The PDK used here is IHP SG13G2 with a modified .lib file: the timing, capacitance and power values were changed, while the .lef, .gds and wire RC files are unchanged. All results below are for the modified .lib, and differ from what the original PDK gives.

==> src/rtl/instr_sequencer.sv <==
// Control sequencer for the Simple RISC Machine: latches one instruction and steps the
// register file / datapath through it, one state per clock, with registered control outputs.
module instr_sequencer #(
    parameter int unsigned DATA_W = 16,
    parameter int unsigned RA_W   = 3
) (
    input  logic              clk,
    input  logic              reset_n,
    input  logic              s,
    input  logic [DATA_W-1:0] instr,
    output logic              w,
    output logic              err,
    output logic [RA_W-1:0]   readnum,
    output logic [RA_W-1:0]   writenum,
    output logic              write,
    output logic              vsel,
    output logic [DATA_W-1:0] datapath_in,
    output logic              loada,
    output logic              loadb,
    output logic              asel,
    output logic              bsel,
    output logic [1:0]        shift,
    output logic [1:0]        ALUop,
    output logic              loadc,
    output logic              loads
);

    localparam int unsigned IMM_W = 8;

    typedef enum logic [2:0] {
        S_WAIT   = 3'd0,
        S_DECODE = 3'd1,
        S_WR_IMM = 3'd2,
        S_GET_A  = 3'd3,
        S_GET_B  = 3'd4,
        S_EXEC   = 3'd5,
        S_WR_REG = 3'd6
    } state_t;

    typedef enum logic [2:0] {
        C_MOVI = 3'd0,
        C_MOVR = 3'd1,
        C_ADD  = 3'd2,
        C_CMP  = 3'd3,
        C_AND  = 3'd4,
        C_MVN  = 3'd5,
        C_BAD  = 3'd6
    } iclass_t;

    // Map op/sub fields onto the supported instruction classes.
    function automatic iclass_t classify(input logic [DATA_W-1:0] ir);
        logic [2:0] op;
        logic [1:0] sb;
        iclass_t    c;
        op = ir[15:13];
        sb = ir[12:11];
        c  = C_BAD;
        if (op == 3'b110 && sb == 2'b10) begin
            c = C_MOVI;
        end else if (op == 3'b110 && sb == 2'b00) begin
            c = C_MOVR;
        end else if (op == 3'b101) begin
            case (sb)
                2'b00:   c = C_ADD;
                2'b01:   c = C_CMP;
                2'b10:   c = C_AND;
                default: c = C_MVN;
            endcase
        end
        return c;
    endfunction

    state_t              r_state;
    logic [DATA_W-1:0]   r_ir;
    logic                r_w;
    logic                r_err;
    logic [RA_W-1:0]     r_readnum;
    logic [RA_W-1:0]     r_writenum;
    logic                r_write;
    logic                r_vsel;
    logic                r_loada;
    logic                r_loadb;
    logic                r_asel;
    logic [1:0]          r_shift;
    logic [1:0]          r_aluop;
    logic                r_loadc;
    logic                r_loads;

    state_t              w_state_nxt;
    logic [DATA_W-1:0]   w_ir_nxt;
    iclass_t             w_cls;
    iclass_t             w_cls_nxt;
    logic                w_nxt_w;
    logic                w_nxt_err;
    logic [RA_W-1:0]     w_nxt_readnum;
    logic [RA_W-1:0]     w_nxt_writenum;
    logic                w_nxt_write;
    logic                w_nxt_vsel;
    logic                w_nxt_loada;
    logic                w_nxt_loadb;
    logic                w_nxt_asel;
    logic [1:0]          w_nxt_shift;
    logic [1:0]          w_nxt_aluop;
    logic                w_nxt_loadc;
    logic                w_nxt_loads;

    // Next state, plus the Moore outputs of that next state so the outputs come straight from flops.
    always_comb begin
        w_state_nxt    = r_state;
        w_ir_nxt       = r_ir;
        w_cls          = classify(r_ir);
        w_nxt_w        = 1'b0;
        w_nxt_err      = 1'b0;
        w_nxt_readnum  = '0;
        w_nxt_writenum = '0;
        w_nxt_write    = 1'b0;
        w_nxt_vsel     = 1'b0;
        w_nxt_loada    = 1'b0;
        w_nxt_loadb    = 1'b0;
        w_nxt_asel     = 1'b0;
        w_nxt_shift    = 2'b00;
        w_nxt_aluop    = 2'b00;
        w_nxt_loadc    = 1'b0;
        w_nxt_loads    = 1'b0;

        case (r_state)
            S_WAIT: begin
                if (s) begin
                    w_state_nxt = S_DECODE;
                    w_ir_nxt    = instr;
                end
            end
            S_DECODE: begin
                case (w_cls)
                    C_MOVI:               w_state_nxt = S_WR_IMM;
                    C_ADD, C_CMP, C_AND:  w_state_nxt = S_GET_A;
                    C_MOVR, C_MVN:        w_state_nxt = S_GET_B;
                    default:              w_state_nxt = S_WAIT;
                endcase
            end
            S_WR_IMM: w_state_nxt = S_WAIT;
            S_GET_A:  w_state_nxt = S_GET_B;
            S_GET_B:  w_state_nxt = S_EXEC;
            S_EXEC:   w_state_nxt = (w_cls == C_CMP) ? S_WAIT : S_WR_REG;
            S_WR_REG: w_state_nxt = S_WAIT;
            default:  w_state_nxt = S_WAIT;
        endcase

        w_cls_nxt = classify(w_ir_nxt);

        case (w_state_nxt)
            S_WAIT:   w_nxt_w = 1'b1;
            S_DECODE: w_nxt_err = (w_cls_nxt == C_BAD);
            S_WR_IMM: begin
                w_nxt_write    = 1'b1;
                w_nxt_vsel     = 1'b1;
                w_nxt_writenum = RA_W'(w_ir_nxt[10:8]);
            end
            S_GET_A: begin
                w_nxt_readnum = RA_W'(w_ir_nxt[10:8]);
                w_nxt_loada   = 1'b1;
            end
            S_GET_B: begin
                w_nxt_readnum = RA_W'(w_ir_nxt[2:0]);
                w_nxt_loadb   = 1'b1;
            end
            S_EXEC: begin
                w_nxt_shift = w_ir_nxt[4:3];
                w_nxt_aluop = (w_cls_nxt == C_MOVR) ? 2'b00 : w_ir_nxt[12:11];
                w_nxt_asel  = (w_cls_nxt == C_MOVR) || (w_cls_nxt == C_MVN);
                if (w_cls_nxt == C_CMP) begin
                    w_nxt_loads = 1'b1;
                end else begin
                    w_nxt_loadc = 1'b1;
                end
            end
            S_WR_REG: begin
                w_nxt_write    = 1'b1;
                w_nxt_writenum = RA_W'(w_ir_nxt[7:5]);
            end
            default: w_nxt_w = 1'b0;
        endcase
    end

    // State, instruction and control registers; reset wins over a pending start.
    always_ff @(posedge clk) begin
        if (!reset_n) begin
            r_state    <= S_WAIT;
            r_ir       <= '0;
            r_w        <= 1'b1;
            r_err      <= 1'b0;
            r_readnum  <= '0;
            r_writenum <= '0;
            r_write    <= 1'b0;
            r_vsel     <= 1'b0;
            r_loada    <= 1'b0;
            r_loadb    <= 1'b0;
            r_asel     <= 1'b0;
            r_shift    <= 2'b00;
            r_aluop    <= 2'b00;
            r_loadc    <= 1'b0;
            r_loads    <= 1'b0;
        end else begin
            r_state    <= w_state_nxt;
            r_ir       <= w_ir_nxt;
            r_w        <= w_nxt_w;
            r_err      <= w_nxt_err;
            r_readnum  <= w_nxt_readnum;
            r_writenum <= w_nxt_writenum;
            r_write    <= w_nxt_write;
            r_vsel     <= w_nxt_vsel;
            r_loada    <= w_nxt_loada;
            r_loadb    <= w_nxt_loadb;
            r_asel     <= w_nxt_asel;
            r_shift    <= w_nxt_shift;
            r_aluop    <= w_nxt_aluop;
            r_loadc    <= w_nxt_loadc;
            r_loads    <= w_nxt_loads;
        end
    end

    assign w           = r_w;
    assign err         = r_err;
    assign readnum     = r_readnum;
    assign writenum    = r_writenum;
    assign write       = r_write;
    assign vsel        = r_vsel;
    assign datapath_in = {{(DATA_W-IMM_W){r_ir[IMM_W-1]}}, r_ir[IMM_W-1:0]};
    assign loada       = r_loada;
    assign loadb       = r_loadb;
    assign asel        = r_asel;
    assign bsel        = 1'b0;
    assign shift       = r_shift;
    assign ALUop       = r_aluop;
    assign loadc       = r_loadc;
    assign loads       = r_loads;

endmodule
==> config.mk <==
export PLATFORM = ihp-sg13g2
export DESIGN_NAME = instr_sequencer
export DESIGN_NICKNAME = d
export VERILOG_FILES = /design/src/rtl/instr_sequencer.sv
export SDC_FILE = /design/constraint.sdc
export NUM_CORES = 1
export LEC_CHECK = 0
export BUFFER_PORTS_ARGS = -buffer_cell sg13g2_buf_4
export CAP_MARGIN = 40
export CORE_ASPECT_RATIO = 0.75
export CORE_UTILIZATION = 35
export CTS_BUF_LIST = sg13g2_buf_4 sg13g2_buf_8
export DETAILED_ROUTE_END_ITERATION = 7
export LIB_FILES = /design/modified/sg13g2_stdcell_typ_1p20V_25C.lib
export PLACE_DENSITY = 0.68
export SLEW_MARGIN = 20
export SYNTH_ARGS = -nofsm -noshare
export SYNTH_HDL_FRONTEND = slang
export SYNTH_SLANG_ARGS = --single-unit
==> constraint.sdc <==
create_clock -name clk -period 1.3 [get_ports clk]
set_clock_uncertainty 0.15 [all_clocks]
set_input_delay 0.13 -clock clk [delete_from_list [all_inputs] [get_ports clk]]
set_output_delay 0.13 -clock clk [all_outputs]
set_load 0.02 [all_outputs]
==> ihp-sg13g2_excerpts/config.mk <==
# From ihp-sg13g2/config.mk (excerpt)
# A value set with ?= is a default, which the design's own settings replace.
export DONT_USE_CELLS += \
sg13g2_lgcp_1 \
sg13g2_sighold \
sg13g2_slgcp_1 \
sg13g2_dfrbp_2
export IO_PLACER_V ?= Metal2
export IO_PLACER_H ?= Metal3
export MIN_ROUTING_LAYER    ?= Metal2
export MAX_ROUTING_LAYER    ?= Metal5
==> ihp-sg13g2_excerpts/tech.lef <==
# From ihp-sg13g2/lef/sg13g2_tech.lef (excerpt)
LAYER Metal2
  TYPE ROUTING ;
  DIRECTION VERTICAL ;
  PITCH 0.48 ;
  WIDTH 0.20 ;
END Metal2
LAYER Metal3
  TYPE ROUTING ;
  DIRECTION HORIZONTAL ;
  PITCH 0.42 ;
  WIDTH 0.20 ;
END Metal3
LAYER Metal4
  TYPE ROUTING ;
  DIRECTION VERTICAL ;
  PITCH 0.48 ;
  WIDTH 0.20 ;
END Metal4
LAYER Metal5
  TYPE ROUTING ;
  DIRECTION HORIZONTAL ;
  PITCH 0.42 ;
  WIDTH 0.20 ;
END Metal5
# From ihp-sg13g2/lef/sg13g2_stdcell.lef (excerpt)
SITE CoreSite
  CLASS CORE ;
  SIZE 0.48 BY 3.78 ;
END CoreSite
==> ihp-sg13g2_excerpts/setRC.tcl <==
# From ihp-sg13g2/setRC.tcl (excerpt)
# kohm/um and pF/um, for estimates until the routed wires are extracted.
set_layer_rc -layer Metal2 -resistance 2.53519E-03 -capacitance 1.69121E-04
set_layer_rc -layer Metal3 -resistance 1.54329E-03 -capacitance 1.82832E-04
set_layer_rc -layer Metal4 -resistance 6.31424E-04 -capacitance 1.66454E-04
set_layer_rc -layer Metal5 -resistance 6.84051E-04 -capacitance 8.57431E-05
set_wire_rc -signal -resistance 2.07259E-03 -capacitance 1.73072E-04
set_wire_rc -clock -resistance 2.48603E-03 -capacitance 1.44812E-04
==> ihp-sg13g2_excerpts/modified/cells.lib <==
/* modified .lib (not the original values) */
/* Excerpt of the modified library that the flow read. Cells: for some kinds of gate, the type with
   the most total area after synthesis. Some cells of the worst setup path after synthesis are
   included. Some of that path's arcs have their delay table, with only the index points near the
   path's slews and loads. Where several tables fit an arc's edges, the slowest sets its delay;
   tables that set no delay on this path are left out. The other tables are samples, cut to their
   first index points. Other cells, attributes and tables are omitted. */
/* /design/modified/sg13g2_stdcell_typ_1p20V_25C.lib (modified) */
library (sg13g2_stdcell_typ_1p20V_25C) {
  delay_model : table_lookup;
  capacitive_load_unit (1,pf);
  leakage_power_unit : "1pW";
  time_unit : "1ns";
  voltage_unit : "1V";
  nom_voltage : 1.2;
  power_lut_template (POWER_7x7ds1) {
    variable_1 : input_transition_time;
    variable_2 : total_output_net_capacitance;
  }
  lu_table_template (TIMING_DELAY_7x7ds1) {
    variable_1 : input_net_transition;
    variable_2 : total_output_net_capacitance;
  }
  power_lut_template (passive_POWER_7x1ds1) {
    variable_1 : input_transition_time;
  }
  cell (sg13g2_a21oi_1) {
    area : 9.072;
    cell_leakage_power : 58.3833;
    pin (Y) {
      direction : "output";
      function : "!((A1*A2)+B1)";
      max_capacitance : 0.3;
    }
    pin (A1) {
      direction : "input";
      capacitance : 0.00250155;
    }
    pin (A2) {
      direction : "input";
      capacitance : 0.00253108;
    }
    pin (B1) {
      direction : "input";
      capacitance : 0.00238898;
    }
  }
  cell (sg13g2_a21oi_2) {
    area : 14.5152;
    pin (Y) {
      direction : "output";
      function : "!((A1*A2)+B1)";
      max_capacitance : 0.6;
      timing () {
        related_pin : "A1";
        timing_sense : negative_unate;
        timing_type : combinational;
        cell_rise (TIMING_DELAY_7x7ds1) {
          index_1 ("0.0186, 0.0966");
          index_2 ("0.001, 0.0468, 0.078");
          values ( \
            "0.0482388, 0.201728, 0.303972", \
            "0.0760466, 0.238309, 0.341074" \
          );
        }
      }
    }
    pin (A1) {
      direction : "input";
      capacitance : 0.00482482;
    }
    pin (A2) {
      direction : "input";
      capacitance : 0.00504663;
    }
    pin (B1) {
      direction : "input";
      capacitance : 0.00468129;
    }
  }
  cell (sg13g2_and2_1) {
    area : 9.072;
    cell_leakage_power : 100.455;
    pin (X) {
      direction : "output";
      function : "(A*B)";
      max_capacitance : 0.3;
      timing () {
        related_pin : "A";
        timing_sense : positive_unate;
        timing_type : combinational;
        cell_rise (TIMING_DELAY_7x7ds1) {
          index_1 ("0.0186, 0.0966");
          index_2 ("0.001, 0.0234, 0.039");
          values ( \
            "0.053701, 0.109416, 0.144816", \
            "0.0797746, 0.136278, 0.171616" \
          );
        }
      }
      internal_power () {
        related_pin : "B";
        rise_power (POWER_7x7ds1) {
          index_1 ("0.0186, 0.0966, 0.174");
          index_2 ("0.001, 0.0234");
          values ( \
            "0.00651595, 0.00685155", \
            "0.00631038, 0.0066108", \
            "0.00627293, 0.00652335" \
          );
        }
      }
    }
    pin (A) {
      direction : "input";
      capacitance : 0.00241543;
    }
    pin (B) {
      direction : "input";
      capacitance : 0.00240931;
    }
  }
  cell (sg13g2_buf_1) {
    area : 7.2576;
    cell_leakage_power : 57.3648;
    pin (X) {
      direction : "output";
      function : "A";
      max_capacitance : 0.3;
    }
    pin (A) {
      direction : "input";
      capacitance : 0.00199178;
    }
  }
  cell (sg13g2_buf_4) {
    area : 14.5152;
    pin (X) {
      direction : "output";
      function : "A";
      max_capacitance : 1.2;
      timing () {
        related_pin : "A";
        timing_sense : positive_unate;
        timing_type : combinational;
        cell_fall (TIMING_DELAY_7x7ds1) {
          index_1 ("0.0186, 0.0966");
          index_2 ("0.001, 0.0936");
          values ( \
            "0.0580735, 0.117781", \
            "0.0928559, 0.153501" \
          );
        }
      }
    }
    pin (A) {
      direction : "input";
      capacitance : 0.00325789;
    }
  }
  cell (sg13g2_dfrbpq_1) {
    area : 48.9888;
    cell_leakage_power : 316.52;
    pin (Q) {
      direction : "output";
      function : "IQ";
      max_capacitance : 0.3;
      timing () {
        related_pin : "CLK";
        timing_sense : non_unate;
        timing_type : rising_edge;
        cell_fall (TIMING_DELAY_7x7ds1) {
          index_1 ("0.0186, 0.0966");
          index_2 ("0.001, 0.0234");
          values ( \
            "0.182056, 0.246759", \
            "0.226435, 0.291287" \
          );
        }
      }
    }
    pin (CLK) {
      direction : "input";
      capacitance : 0.00301895;
      internal_power () {
        rise_power (passive_POWER_7x1ds1) {
          index_1 ("0.0186, 0.0966");
          values ( \
            "0.0153551, 0.0148181" \
          );
        }
      }
    }
    pin (D) {
      direction : "input";
      capacitance : 0.00154739;
    }
    pin (RESET_B) {
      direction : "input";
      capacitance : 0.00554446;
    }
    ff (IQ,IQN) {
      clear : "RESET_B'";
      clocked_on : "CLK";
      next_state : "D";
    }
  }
  cell (sg13g2_inv_1) {
    area : 5.4432;
    cell_leakage_power : 43.4722;
    pin (Y) {
      direction : "output";
      function : "!(A)";
      max_capacitance : 0.3;
      timing () {
        related_pin : "A";
        timing_sense : negative_unate;
        timing_type : combinational;
        cell_rise (TIMING_DELAY_7x7ds1) {
          index_1 ("0.0186, 0.0966");
          index_2 ("0.001, 0.0234");
          values ( \
            "0.0222099, 0.0916887", \
            "0.0430201, 0.137569" \
          );
        }
      }
    }
    pin (A) {
      direction : "input";
      capacitance : 0.00275275;
    }
  }
  cell (sg13g2_mux2_1) {
    area : 18.144;
    cell_leakage_power : 120.706;
    pin (X) {
      direction : "output";
      function : "(!S*A0)+(S*A1)";
      max_capacitance : 0.3;
      timing () {
        related_pin : "S";
        timing_sense : positive_unate;
        timing_type : combinational;
        when : "(!A0 * A1)";
        cell_fall (TIMING_DELAY_7x7ds1) {
          index_1 ("0.0186, 0.0966");
          index_2 ("0.001, 0.0234");
          values ( \
            "0.0984902, 0.158434", \
            "0.126235, 0.186386" \
          );
        }
      }
      internal_power () {
        related_pin : "S";
        rise_power (POWER_7x7ds1) {
          index_1 ("0.0186, 0.0966, 0.174");
          index_2 ("0.001, 0.0234");
          values ( \
            "0.00689835, 0.0071876", \
            "0.00682893, 0.00710351", \
            "0.00680521, 0.00702599" \
          );
        }
      }
    }
    pin (A0) {
      direction : "input";
      capacitance : 0.00255811;
    }
    pin (A1) {
      direction : "input";
      capacitance : 0.00265384;
    }
    pin (S) {
      direction : "input";
      capacitance : 0.00464629;
    }
  }
  cell (sg13g2_nand2_2) {
    area : 10.8864;
    pin (Y) {
      direction : "output";
      function : "!(A*B)";
      max_capacitance : 0.6;
      timing () {
        related_pin : "B";
        timing_sense : negative_unate;
        timing_type : combinational;
        cell_fall (TIMING_DELAY_7x7ds1) {
          index_1 ("0.0186, 0.0966, 0.174");
          index_2 ("0.001, 0.0468, 0.078");
          values ( \
            "0.0469557, 0.186459, 0.279548", \
            "0.0802977, 0.238214, 0.332305", \
            "0.0990168, 0.282384, 0.380738" \
          );
        }
      }
    }
    pin (A) {
      direction : "input";
      capacitance : 0.00424963;
    }
    pin (B) {
      direction : "input";
      capacitance : 0.00434198;
    }
  }
  cell (sg13g2_nand3_1) {
    area : 9.072;
    cell_leakage_power : 47.0798;
    pin (Y) {
      direction : "output";
      function : "!(A*B*C)";
      max_capacitance : 0.3;
    }
    pin (A) {
      direction : "input";
      capacitance : 0.00218863;
    }
    pin (B) {
      direction : "input";
      capacitance : 0.00228721;
    }
    pin (C) {
      direction : "input";
      capacitance : 0.00226417;
    }
  }
  cell (sg13g2_nor2b_1) {
    area : 9.072;
    cell_leakage_power : 88.5754;
    pin (Y) {
      direction : "output";
      function : "!(A+!B_N)";
      max_capacitance : 0.3;
    }
    pin (A) {
      direction : "input";
      capacitance : 0.00330353;
    }
    pin (B_N) {
      direction : "input";
      capacitance : 0.0025605;
    }
  }
  cell (sg13g2_nor2b_2) {
    area : 12.7008;
    pin (Y) {
      direction : "output";
      function : "!(A+!B_N)";
      max_capacitance : 0.6;
      timing () {
        related_pin : "A";
        timing_sense : negative_unate;
        timing_type : combinational;
        cell_rise (TIMING_DELAY_7x7ds1) {
          index_1 ("0.0186, 0.0966");
          index_2 ("0.001, 0.0468");
          values ( \
            "0.0325652, 0.176933", \
            "0.0543836, 0.214378" \
          );
        }
      }
    }
    pin (A) {
      direction : "input";
      capacitance : 0.00640896;
    }
    pin (B_N) {
      direction : "input";
      capacitance : 0.00302893;
    }
  }
  cell (sg13g2_o21ai_1) {
    area : 9.072;
    cell_leakage_power : 50.656;
    pin (Y) {
      direction : "output";
      function : "!((A1+A2)*B1)";
      max_capacitance : 0.3;
      timing () {
        related_pin : "A1";
        timing_sense : negative_unate;
        timing_type : combinational;
        cell_rise (TIMING_DELAY_7x7ds1) {
          index_1 ("0.0186, 0.0966, 0.174");
          index_2 ("0.001, 0.0234, 0.039");
          values ( \
            "0.0594889, 0.199028, 0.294576", \
            "0.08486, 0.227868, 0.323668", \
            "0.101357, 0.252551, 0.348701" \
          );
        }
      }
    }
    pin (A1) {
      direction : "input";
      capacitance : 0.0030344;
    }
    pin (A2) {
      direction : "input";
      capacitance : 0.00300654;
    }
    pin (B1) {
      direction : "input";
      capacitance : 0.00288867;
    }
  }
  cell (sg13g2_or2_1) {
    area : 9.072;
    cell_leakage_power : 88.4691;
    pin (X) {
      direction : "output";
      function : "(A+B)";
      max_capacitance : 0.3;
    }
    pin (A) {
      direction : "input";
      capacitance : 0.00222187;
    }
    pin (B) {
      direction : "input";
      capacitance : 0.00206741;
    }
  }
  cell (sg13g2_or4_1) {
    area : 14.5152;
    pin (X) {
      direction : "output";
      function : "(A+B+C+D)";
      max_capacitance : 0.3;
      timing () {
        related_pin : "A";
        timing_sense : positive_unate;
        timing_type : combinational;
        cell_fall (TIMING_DELAY_7x7ds1) {
          index_1 ("0.0186, 0.0966");
          index_2 ("0.001, 0.0234");
          values ( \
            "0.206821, 0.303354", \
            "0.235886, 0.332396" \
          );
        }
      }
    }
    pin (A) {
      direction : "input";
      capacitance : 0.00232906;
    }
    pin (B) {
      direction : "input";
      capacitance : 0.00224744;
    }
    pin (C) {
      direction : "input";
      capacitance : 0.00221795;
    }
    pin (D) {
      direction : "input";
      capacitance : 0.00214406;
    }
  }
  cell (sg13g2_tiehi) {
    area : 7.2576;
    cell_leakage_power : 32.517;
    pin (L_HI) {
      direction : "output";
      function : "1";
    }
  }
}
# results with the modified .lib
# ---- Cells and area after synthesis, for the excerpt's cell types
# cell_type n area_um2
set synth_cell_usage {}
lappend synth_cell_usage {dfrbpq_1 38 1861.6}
lappend synth_cell_usage {mux2_1 11 199.6}
lappend synth_cell_usage {and2_1 20 181.4}
lappend synth_cell_usage {buf_1 20 145.2}
lappend synth_cell_usage {a21oi_1 10 90.7}
lappend synth_cell_usage {nor2b_1 9 81.6}
lappend synth_cell_usage {nand3_1 6 54.4}
lappend synth_cell_usage {buf_4 2 29.0}
lappend synth_cell_usage {o21ai_1 2 18.1}
lappend synth_cell_usage {or2_1 2 18.1}
lappend synth_cell_usage {inv_1 3 16.3}
lappend synth_cell_usage {a21oi_2 1 14.5}
lappend synth_cell_usage {or4_1 1 14.5}
lappend synth_cell_usage {nor2b_2 1 12.7}
lappend synth_cell_usage {nand2_2 1 10.9}
lappend synth_cell_usage {tiehi 1 7.3}
lappend synth_cell_usage {{other types (15)} 39 402.7}
lappend synth_cell_usage {total 167 3158.8}

# ---- Cell delays on the worst setup path before layout
# No wires, ideal clock.
dict set report synth_path_start {
  path_type {register to register}
  launch_clock_arrival_ns 0.0000
}
# cell_type pins edge_in_out input_transition_ns fanout load_cap_pF cell_delay_ns
set synth_path_arcs {}
lappend synth_path_arcs {dfrbpq_1 CLK->Q rise->fall 0.0000 6 0.0213 0.2301}
lappend synth_path_arcs {nor2b_2 A->Y fall->rise 0.0858 6 0.0163 0.1041}
lappend synth_path_arcs {nand2_2 B->Y rise->fall 0.0995 1 0.0031 0.0884}
lappend synth_path_arcs {buf_4 A->X fall->fall 0.0536 9 0.0327 0.0942}
lappend synth_path_arcs {mux2_1 S->X fall->fall 0.0375 4 0.0101 0.1296}
lappend synth_path_arcs {or4_1 A->X fall->fall 0.0503 1 0.0049 0.2353}
lappend synth_path_arcs {a21oi_2 A1->Y fall->rise 0.0534 1 0.0015 0.0625}
dict set report synth_capture {
  t_arrival_ns 0.9442
  required_time_ns 1.0020
  setup_slack_ns 0.0578
}

# results with the modified .lib
==> results.toml <==
[pwr]
power.leakage_nw = 162
powerDensity_nw_per_um2 = 699
p_total_mw = 3.16
irDropWorstVdd_uv = 7550

[critical_path]
cp.arrival_ps = 1170
cp_slowest_cell = "or4_1"
critical_path_class = "reg2reg"
required_ps = 1210
start_kind = "register"
endpoint_kind = "register"
cp_max_fo = 8
cpPeakStageDelay_ps = 240
worstPathCellList = "nor2_2, nand2_2, buf_8, mux2_2, or4_1, a21oi_2"
rrSetupSlack_ps = 40

[global_route]
grt_pass1_vias = 1468
grt_usage = 0.0526
grt-ovfl-total = 0
antenna_found_initial = 0
grt_pass1_wl_um = 9680
grt_max_degree = 9

[clock_tree]
clkSinkCount = 38
cts_buffers = 9
root_buffer = "buf_4"
h-tree-depth = 3
cts.clk_slew.worst_paths_ps = 40
clk_path_buf_depth = 2
cts_tree = "done"
clk_latency_ps = 210

[flow_run]
maxCapViolCount = 0

[sta]
drv_fanout = 0
fmax_ghz = 0.794
rsz0062_at_grt = "true"
setup_viol = 0
final.min_clock_period_ps = 1260
hold_violations = 0
timing.final.crit_share = 0.969
tightest_slew_ps = 150
drv_slew = 0
relSlewSlack = 0.940

[final_layout]
final-seq-area_um2 = 1870
diodes = 0
drive_gt1_frac = 0.308
fin_nets = 298
nFillCells = 496
fin_cells = 279
multiInputGateArea_um2 = 1130
postLayoutCellArea_um2 = 4520
area_growth_syn_to_layout_pct = 43.1

[placement]
dp_hpwl_um = 4980
io_buffers = 53
place.gp.congestion = 0.534
placed_area_um2 = 4200
dp_cells = 259

[floorplanning]
start_util = 0.364
coreArea_um2 = 8690
die_h_um = 117
dieWidth_um = 145
fp-row-count = 21
ios = 55
tap_cells = 0
die_area_um2 = 17000

[synth]
yosysTopAreaCellShare = 0.589
yosys-top-cells-area = "dfrbpq_1 59%, mux2_1 6.3%, and2_1 5.7%"
yosysUniqueCellTypes = 31
synthCells = 167
ys_warn_count = 1
synth_most_common_cell = "dfrbpq_1"
yosysTopAreaCell = "dfrbpq_1"
synth_area_um2 = 3160
synth_common_cells = "38 x dfrbpq_1, 20 x and2_1, 20 x buf_1"
ys_seq_area_frac = 0.589
synth_ff_type = "dfrbpq_1"
ys_seq_elements = 38
syn_avg_cell_area_um2 = 18.9

[run_status]
outcome = "finished clean"

[detailed_routing]
vias = 1354
totalWireLength_um = 6160
antenna_left = 0
dr.pass1.iters = 4
avgRoutedWirePerCell_um = 22.1
drc = 0
drt_iter0_markers = 71
drt-vias-per-instance = 4.85

[min_path]
hp-class = "in2reg"
[metal layers]
metal / GRT usage / vias up / routed length [µm]
Metal2: 0.122 / 581 / 3090
Metal3: 0.0918 / 13 / 3020
Metal1: - / 760 / -
Metal5: 0 / - / 0
Metal4: 0 / 0 / 62
[path summary, 6_finish.rpt]
path                            startpoint  cells after the start  endpoint
worst min register to register     r_ir[4]                      2   r_ir[4]
worst min-delay path              instr[1]                      3   r_ir[1]
worst max register to register  r_state[0]                      6      asel
worst max-delay path            r_state[0]                      6      asel
[worst max-delay path: cells and delay by family (launching register included)]
| family | cells | cell delay, ps |
|---|---|---|
| AO/OA/AOI/OAI | 1 | 80 |
| buffers and inverters | 1 | 100 |
| flip-flops | 1 | 230 |
| multiplexers | 1 | 140 |
| AND/OR/NAND/NOR | 3 | 420 |
[layout by cell type (no fill, tap or decap)]
master	n
nand3_1	6
nor2_2	2
nand2_2	1
buf_1	27
or2_1	2
dlygate4sd3_1	4
a21oi_2	3
or4_1	1
mux2_1	8
dfrbpq_1	32
tielo	1
a22oi_1	3
nor2b_1	7
nor2b_2	3
nand4_1	1
mux2_2	3
and4_1	1
and4_2	1
buf_2	1
and3_1	1
nand2_1	7
or3_1	1
nor4_1	1
nor2_1	6
buf_4	64
tiehi	38
and2_1	20
nand2b_2	1
o21ai_1	2
buf_8	1
a21oi_1	8
nor3_1	3
nand3b_1	2
dfrbpq_2	6
a21o_1	3
mux4_1	1
nand2b_1	4
inv_1	3
[kinds of logic after synthesis]
logic type	count (synthesis)	synth area share
AO/OA/AOI/OAI	19	0.0614
flip-flops	38	0.589
other	2	0.00460
multiplexers	12	0.0752
AND/OR/NAND/NOR	71	0.209
buffers and inverters	25	0.0603
[flip-flops by register name, indices dropped and copies added, names as in the netlist, 2 cells and up]
signal    count
r_ir         16
r_state       3
readnum       3
writenum      3
ALUop         2
shift         2
[power breakdown]
group,internal [mW],switching [mW]
sequential,2.27,0.0159
clock,0.334,0.275
combinational,0.147,0.123
[through the flow]
| step | setup TNS, ps | util | setup slack, ps | hold WS [ps] |
|---|---|---|---|---|
| final | 0 | 0.520 | 40.6 | 4.99 |
| after global routing | -181 | 0.520 | -30.6 | 11.1 |
| after CTS | 0 | 0.510 | 14.9 | 0.704 |
| after detailed placement | -381 | 0.484 | -99.5 | 210 |
| after global placement | -102 | 0.484 | -34.3 | 199 |
| after floorplan | 0 | - | 57.8 | 123 |
[layout make-up]
| class | instances | share of cell area |
|---|---|---|
| tie cells | 39 | 0.0626 |
| multi-input cells | 102 | 0.249 |
| flip-flops and latches | 38 | 0.414 |
| clock buffers | 11 | 0.0353 |
| inverters | 3 | 0.00361 |
| repair buffers | 86 | 0.235 |
[repair_timing]
action                                 CTS  global route
endpoints found under the hold margin    3             1
resized for setup                        3            14
hold buffers                             3             1
setup endpoints to repair                7            14
pin swaps                                1             5
setup buffers                            1             4
Note: power is estimated with default switching activity, not from simulation.
